### src/rtl/fetch_stage.sv
// Instruction-fetch stage: owns the PC, captures the instruction into IF/ID, handles stall,
// EX redirect, EBREAK halt and a fetch counter. Define JAL_PREDECODE_EN for JAL predecode.
module fetch_stage #(
   parameter logic [31:0] ResetPc = 32'h0000_0000,
   parameter logic [31:0] NopInst = 32'h0000_0013
) (
   input  logic        clk_i,
   input  logic        rst_ni,
   input  logic        stall_i,
   input  logic        redirect_valid_i,
   input  logic [31:0] redirect_target_i,
   input  logic        resume_i,
   input  logic [31:0] inst_i,
   output logic [31:0] instruct_address_o,
   output logic [31:0] if_id_pc_o,
   output logic [31:0] if_id_inst_o,
   output logic        if_id_valid_o,
   output logic        if_id_pred_taken_o,
   output logic        halted_o,
   output logic [31:0] fetch_count_o
);

   typedef enum logic {StRun, StHalt} state_e;

   localparam logic [31:0] Ebreak = 32'h0010_0073;

   state_e      state_q;
   logic [31:0] pc_q;
   logic [31:0] if_id_pc_q;
   logic [31:0] if_id_inst_q;
   logic        if_id_valid_q;
   logic        if_id_pred_q;
   logic [31:0] fetch_count_q;
   logic        is_jal;
   logic [31:0] jal_target;
   logic [31:0] redirect_pc;

`ifdef JAL_PREDECODE_EN
   logic [31:0] imm_j;
   assign imm_j      = {{12{inst_i[31]}}, inst_i[19:12], inst_i[20], inst_i[30:21], 1'b0};
   assign is_jal     = (inst_i[6:0] == 7'b1101111);
   assign jal_target = pc_q + imm_j;
`else
   assign is_jal     = 1'b0;
   assign jal_target = pc_q + 32'd4;
`endif

   assign redirect_pc = {redirect_target_i[31:2], 2'b00};

   always_ff @(posedge clk_i or negedge rst_ni) begin
      if (!rst_ni) begin
         state_q       <= StRun;
         pc_q          <= ResetPc;
         if_id_pc_q    <= ResetPc;
         if_id_inst_q  <= NopInst;
         if_id_valid_q <= 1'b0;
         if_id_pred_q  <= 1'b0;
         fetch_count_q <= 32'd0;
      end else begin
         case (state_q)
            StRun: begin
               if (redirect_valid_i) begin
                  pc_q          <= redirect_pc;
                  if_id_pc_q    <= pc_q;
                  if_id_inst_q  <= NopInst;
                  if_id_valid_q <= 1'b0;
                  if_id_pred_q  <= 1'b0;
               end else if (!stall_i) begin
                  if_id_pc_q    <= pc_q;
                  if_id_inst_q  <= inst_i;
                  if_id_valid_q <= 1'b1;
                  fetch_count_q <= fetch_count_q + 32'd1;
                  if (inst_i == Ebreak) begin
                     pc_q         <= pc_q + 32'd4;
                     if_id_pred_q <= 1'b0;
                     state_q      <= StHalt;
                  end else if (is_jal) begin
                     pc_q         <= jal_target;
                     if_id_pred_q <= 1'b1;
                  end else begin
                     pc_q         <= pc_q + 32'd4;
                     if_id_pred_q <= 1'b0;
                  end
               end
            end
            StHalt: begin
               // PC frozen; IF/ID drains to bubbles until resume or redirect.
               if_id_pc_q    <= pc_q;
               if_id_inst_q  <= NopInst;
               if_id_valid_q <= 1'b0;
               if_id_pred_q  <= 1'b0;
               if (redirect_valid_i) begin
                  pc_q    <= redirect_pc;
                  state_q <= StRun;
               end else if (resume_i) begin
                  state_q <= StRun;
               end
            end
            default: state_q <= StRun;
         endcase
      end
   end

   assign instruct_address_o = pc_q;
   assign if_id_pc_o         = if_id_pc_q;
   assign if_id_inst_o       = if_id_inst_q;
   assign if_id_valid_o      = if_id_valid_q;
   assign if_id_pred_taken_o = if_id_pred_q;
   assign halted_o           = (state_q == StHalt);
   assign fetch_count_o      = fetch_count_q;

endmodule
### config.mk
export PLATFORM = ihp-sg13g2
export DESIGN_NAME = fetch_stage
export DESIGN_NICKNAME = d
export VERILOG_FILES = /design/src/rtl/fetch_stage.sv
export SDC_FILE = /design/constraint.sdc
export NUM_CORES = 1
export LEC_CHECK = 0
export ABC_CLOCK_PERIOD_IN_PS = 3090
export BUFFER_PORTS_ARGS = -buffer_cell sg13g2_buf_2
export CORE_ASPECT_RATIO = 1.5
export CORE_UTILIZATION = 26
export DETAILED_ROUTE_END_ITERATION = 7
export GPL_TIMING_DRIVEN = 0
export PLACE_DENSITY = 0.44
export SYNTH_ARGS = -nofsm -noshare
export SYNTH_HDL_FRONTEND = slang
export SYNTH_SLANG_ARGS = --single-unit
### constraint.sdc
create_clock -name clk_i -period 3.09 [get_ports clk_i]
set_input_delay 0.309 -clock clk_i [delete_from_list [all_inputs] [get_ports clk_i]]
set_output_delay 0.309 -clock clk_i [all_outputs]
set_load 0.02 [all_outputs]
* Yosys cells after proc, flatten, opt, wreduce, memory -nomap -nowiden
Index checks and enable logic that the tools add are counted.
** Word-level totals
- Output and inout bits :: 131
- Word-level logic and storage cells :: 39
- Flip-flop bits (word level) :: 131
** Operators by class
- Reductions and logical operators :: 2
- $add $sub $neg :: 2
- Eq/ne operators :: 3
- Bitwise gates (word level) :: 3
- Multiplexer cells :: 22
** Operator list (count)
- two-way mux 32 bit :: 7
- one-hot mux 32 bit (2 select lines) :: 3
- adder 32 x 1 -> 32 bit, second input constant :: 1
- adder 32 x 3 -> 32 bit, second input constant :: 1
- equality test 32 x 21 -> 1 bit, second input constant :: 1
- two-way mux 1 bit :: 9
- one-hot mux 1 bit (2 select lines) :: 3
- inequality test 3 bit, second input constant :: 1
- inverter 1 bit :: 3
- AND reduction 3 bit :: 1
- inequality test 2 bit, second input constant :: 1
- AND reduction 2 bit :: 1

* Longest topological paths before layout
- Word-level depth :: 5
- Mapped depth :: 8
- Depth with buffers taken out :: 5

* Worst setup path before layout
OpenSTA, ideal clock, no wires.
- Kind :: input port to flip-flop
- From :: in stall_i
- To :: reg fetch_count_q[27] (netlist: fetch_count_o[27])
- Cell stages on the path :: 8
- Arrival time :: 1289 ps
- Required time :: 2965 ps
- Path buffers :: 3
- Slack :: 1676 ps
- Library setup time :: 125 ps
- Cells stage by stage :: buf_4 > nor2_2 > nand4_1 > buf_4 > nor4_2 > buf_8 > nand4_1 > xnor2_1
** Between the ends
- Longest elaborated chain between the ends :: 2
** RTL lines
- from (decl) :: line 9 : input logic stall_i,
- inverter 1 bit (no source line)
- AND reduction 3 bit (no source line)
- to (signal assigned) :: line 72 : fetch_count_q <= fetch_count_q + 32'd1;
- to (decl) :: line 33 : logic [31:0] fetch_count_q;
Every way passes these cells.
A chain may end at the register's enable or synchronous reset.

* Final worst setup path
- From :: reg pc_q[9] (netlist: instruct_address_o[9])
- To :: reg pc_q[16] (netlist: instruct_address_o[16])
** Between the ends
- Longest elaborated chain between the ends :: 4
** RTL lines
- from (decl) :: line 28 : logic [31:0] pc_q;
- from (signal assigned) :: line 53 : pc_q <= ResetPc;
- from (signal assigned) :: line 63 : pc_q <= redirect_pc;
- from (signal assigned) :: line 74 : pc_q <= pc_q + 32'd4;
- adder 32 x 3 -> 32 bit :: line 74, 81
- two-way mux 32 bit :: line 68 : end else if (!stall_i) begin
- two-way mux 32 bit :: line 62 : if (redirect_valid_i) begin
- one-hot mux 32 bit (2 select lines) :: line 60 : case (state_q)
Every way passes these cells. The select of a mux whose other input is x is not followed.

==> flow_summary.toml <==
[final_layout]
nNetsFinal = 896
n_antenna_cell = 0
drive_gt1_frac = 0.3071
syn2layout_area_growth_pct = 34.33

[critical_path]
reg2reg_depth = 7
arrival_ns = 1.98
worstReg2RegEnd = "instruct_address_o[16]"
path_cells = "nand4_1 > nor4_2 > buf_2 > buf_1 > nand3_1 > xor2_1 > o21ai_1"
cp_slowest_cell = "nor4_2"
start_kind = "register"
crit-reg2reg-launch = "instruct_address_o[9]"
required_ns = 3.32
cpPeakStageDelay_ns = 0.38
regToRegSetupSlack_ns = 1.34
crit_path_end_kind = "register"
critical_path_class = "reg2reg"
critPathMaxFanout = 8

[power_and_ir_drop]
powerDensity_nw_per_um2 = 358.9
total_power_w = 0.005048
ir_worst_vdd_mv = 7.660
p_leak_nw = 1681

[timing]
setup_violations = 0
tightest_slew_ns = 0.3807
fin_crit_sh = 0.5673
slew_headroom = 0.8482
grt_setup_unrepaired = "false"
drv_fanout = 1
slew_viol_final = 0
fin_tns_setup_ns = 0
min_period_ns = 1.753
fmax_mhz = 570.5
final-hold-violation-count = 0
final.setup.worst_slack_ns = 1.337
finClkSkew_ns = 0.009339

[min_path]
holdPathEnd = "instruct_address_o[9]"
holdPathStages = 3
worst_hold_path_type = "in2reg"
min_from = "redirect_target_i[9]"

[floorplan]
die_h_um = 280.8
rows = 64
die_w_um = 198.9
coreArea_um2 = 39480
io_pins = 200
start_util = 0.2652
die_area_um2 = 55840
tap_cells = 0

[yosys]
yosysTopAreaCellShare = 0.5895
yosys.area_share.simple = 0.1759
yosys.area.top_type = "dfrbpq_1"
netlist_area_um2 = 10470
synthMuxAreaShare = 0.05198
synth_warnings = 1
ys_seq_area_frac = 0.5895
synth-compound-area-share = 0.05666
synthDistinctLibCells = 29
synth_xor_area_frac = 0.08595
syn-mean-instance-area_um2 = 19.50
synth-seq-cells = 126
yosys-top-cells-area = "dfrbpq_1 (59%), mux2_1 (5.2%), nand2_1 (5.0%)"
synth_cells = 537
synth-main-ff-cell = "dfrbpq_1"
synth_comb_area_leader = "simple AND/OR/NAND/NOR gates"

[global_route]
grt_pass1_vias = 5242
grt_pass1_wl_um = 40580
grt_max_degree = 17
grt_overflow = 0
grt_use_total = 0.06662
antenna_found_initial = 0

[clocking]
hold_buffers = 0
root_buffer = "buf_8"
cts.path.max_buffers = 3
cts.sinks = 126
ctsResizeCount = 0
cts_tree = "done"
postCtsSetupBuffers = 0
cts_buffers = 49
clkTransAtPathRegs_ns = 0.03
htree_levels = 5
insertion_delay_ns = 0.37

[drt]
vias = 4723
routedWlPerCell_um = 33.58
ant_nets = 0
dr.pass1.iters = 4
drt_iter0_markers = 190
drc_errors = 0
drt-total-wl_um = 27770
via_per_inst = 5.711

[place]
port_buffers = 190
hpwl_um = 22160
place_ws_ns = 1.137
gp_congestion = 0.5829

[outcome]
outcome = "finished with violations"
violations = "fanout limit"

[flow_run]
maxCapViolCount = 0
where the power goes:
group / total, W / switching (W) / internal (W)
Combinational: 0.000443 / 0.000247 / 0.000196
Sequential: 0.00245 / 0.0000811 / 0.00237
Clock: 0.00215 / 0.000618 / 0.00153
layer usage:
layer	up-vias	GRT usage	wire length (um)
Metal1	2492	-	-
Metal3	30	0.1063	12390
Metal4	0	0	166
Metal2	2201	0.1661	15220
Metal5	-	0	0
registers in the layout, indices dropped and copies added, names as in the netlist:
name                flops
instruct_address_o     30
if_id_pc_o             30
fetch_count_o          32
halted_o                1
if_id_valid_o           1
if_id_inst_o           32
placed cells by master, fill, tap and decap left out, types with 4 or more instances in the layout:
| master | Yosys | layout |
|---|---|---|
| and4_1 | 5 | 5 |
| nor3_1 | 5 | 5 |
| a21oi_1 | 33 | 33 |
| nand3_1 | 22 | 22 |
| nand4_1 | 24 | 24 |
| o21ai_1 | 30 | 30 |
| buf_4 | 4 | 4 |
| tielo | 1 | 5 |
| nor2_1 | 14 | 14 |
| nor2b_1 | 8 | 8 |
| nand2_1 | 72 | 72 |
| buf_16 | 0 | 16 |
| inv_1 | 11 | 13 |
| and2_1 | 5 | 5 |
| dfrbpq_1 | 126 | 126 |
| buf_8 | 3 | 36 |
| xnor2_1 | 35 | 35 |
| nor4_1 | 9 | 9 |
| mux2_1 | 30 | 30 |
| buf_2 | 3 | 193 |
| buf_1 | 27 | 72 |
| nand2b_1 | 31 | 31 |
| xor2_1 | 27 | 27 |
synth_stat cells, types with 2 or more instances:
master,number
mux2_1,30
and4_1,5
nor2_1,14
nor4_2,3
nand4_1,24
xor2_1,27
nand2_1,72
nand2b_1,31
nor2b_1,8
o21ai_1,30
nor3_1,5
nand3_1,22
buf_1,27
and2_1,5
or2_1,3
buf_2,3
buf_8,3
a22oi_1,2
xnor2_1,35
buf_4,4
a21oi_1,33
nor4_1,9
dfrbpq_1,126
inv_1,11
worst max-delay path: cells and delay by family (launching register included):
family	cells	cell delay, ns
buffers and inverters	2	0.38
flip-flops	1	0.24
XOR/XNOR	1	0.12
AO/OA/AOI/OAI	1	0.10
AND/OR/NAND/NOR	3	0.78
final cells by class:
type,instances,area (um2)
Sequential cell,126,6173
Tie cell,5,36.29
Clock inverter,2,10.89
Fill cell,2529,25420
Multi-Input combinational cell,362,3879
Buffer,37,352.0
Timing Repair Buffer,235,2050
Clock buffer,49,1504
Inverter,11,59.88
logic make-up (layout without fill, tap and decap cells):
kind of cell | Yosys count | after routing
compound gates | 65 | 65
xor+xnor | 62 | 62
buf+inv | 48 | 334
flops | 126 | 126
mux | 30 | 30
other cells | 1 | 5
simple gates | 205 | 205
through the flow:
step                hold WS [ns]    util  instances  cell area, um2
global placement          0.2805  0.3096        731           12220
CTS                      0.05867  0.3563        827           14070
floorplan                 0.2779       -        541           10500
global route             0.06431  0.3563        827           14070
finish                    0.1041  0.3563        827           14070
detailed placement        0.2838  0.3179        776           12550
worst max-delay path by stage:
stage,from,cells past startpoint,endpoint
3_5_place_dp,redirect_valid_i,10,fetch_count_o[27]
3_3_place_gp,rst_ni,1,if_id_pc_o[18]
4_1_cts,instruct_address_o[9],7,instruct_address_o[28]
5_1_grt,instruct_address_o[7],7,instruct_address_o[16]
2_1_floorplan,stall_i,8,fetch_count_o[27]
6_report,instruct_address_o[9],7,instruct_address_o[16]
(Power assumes the default switching activity.)
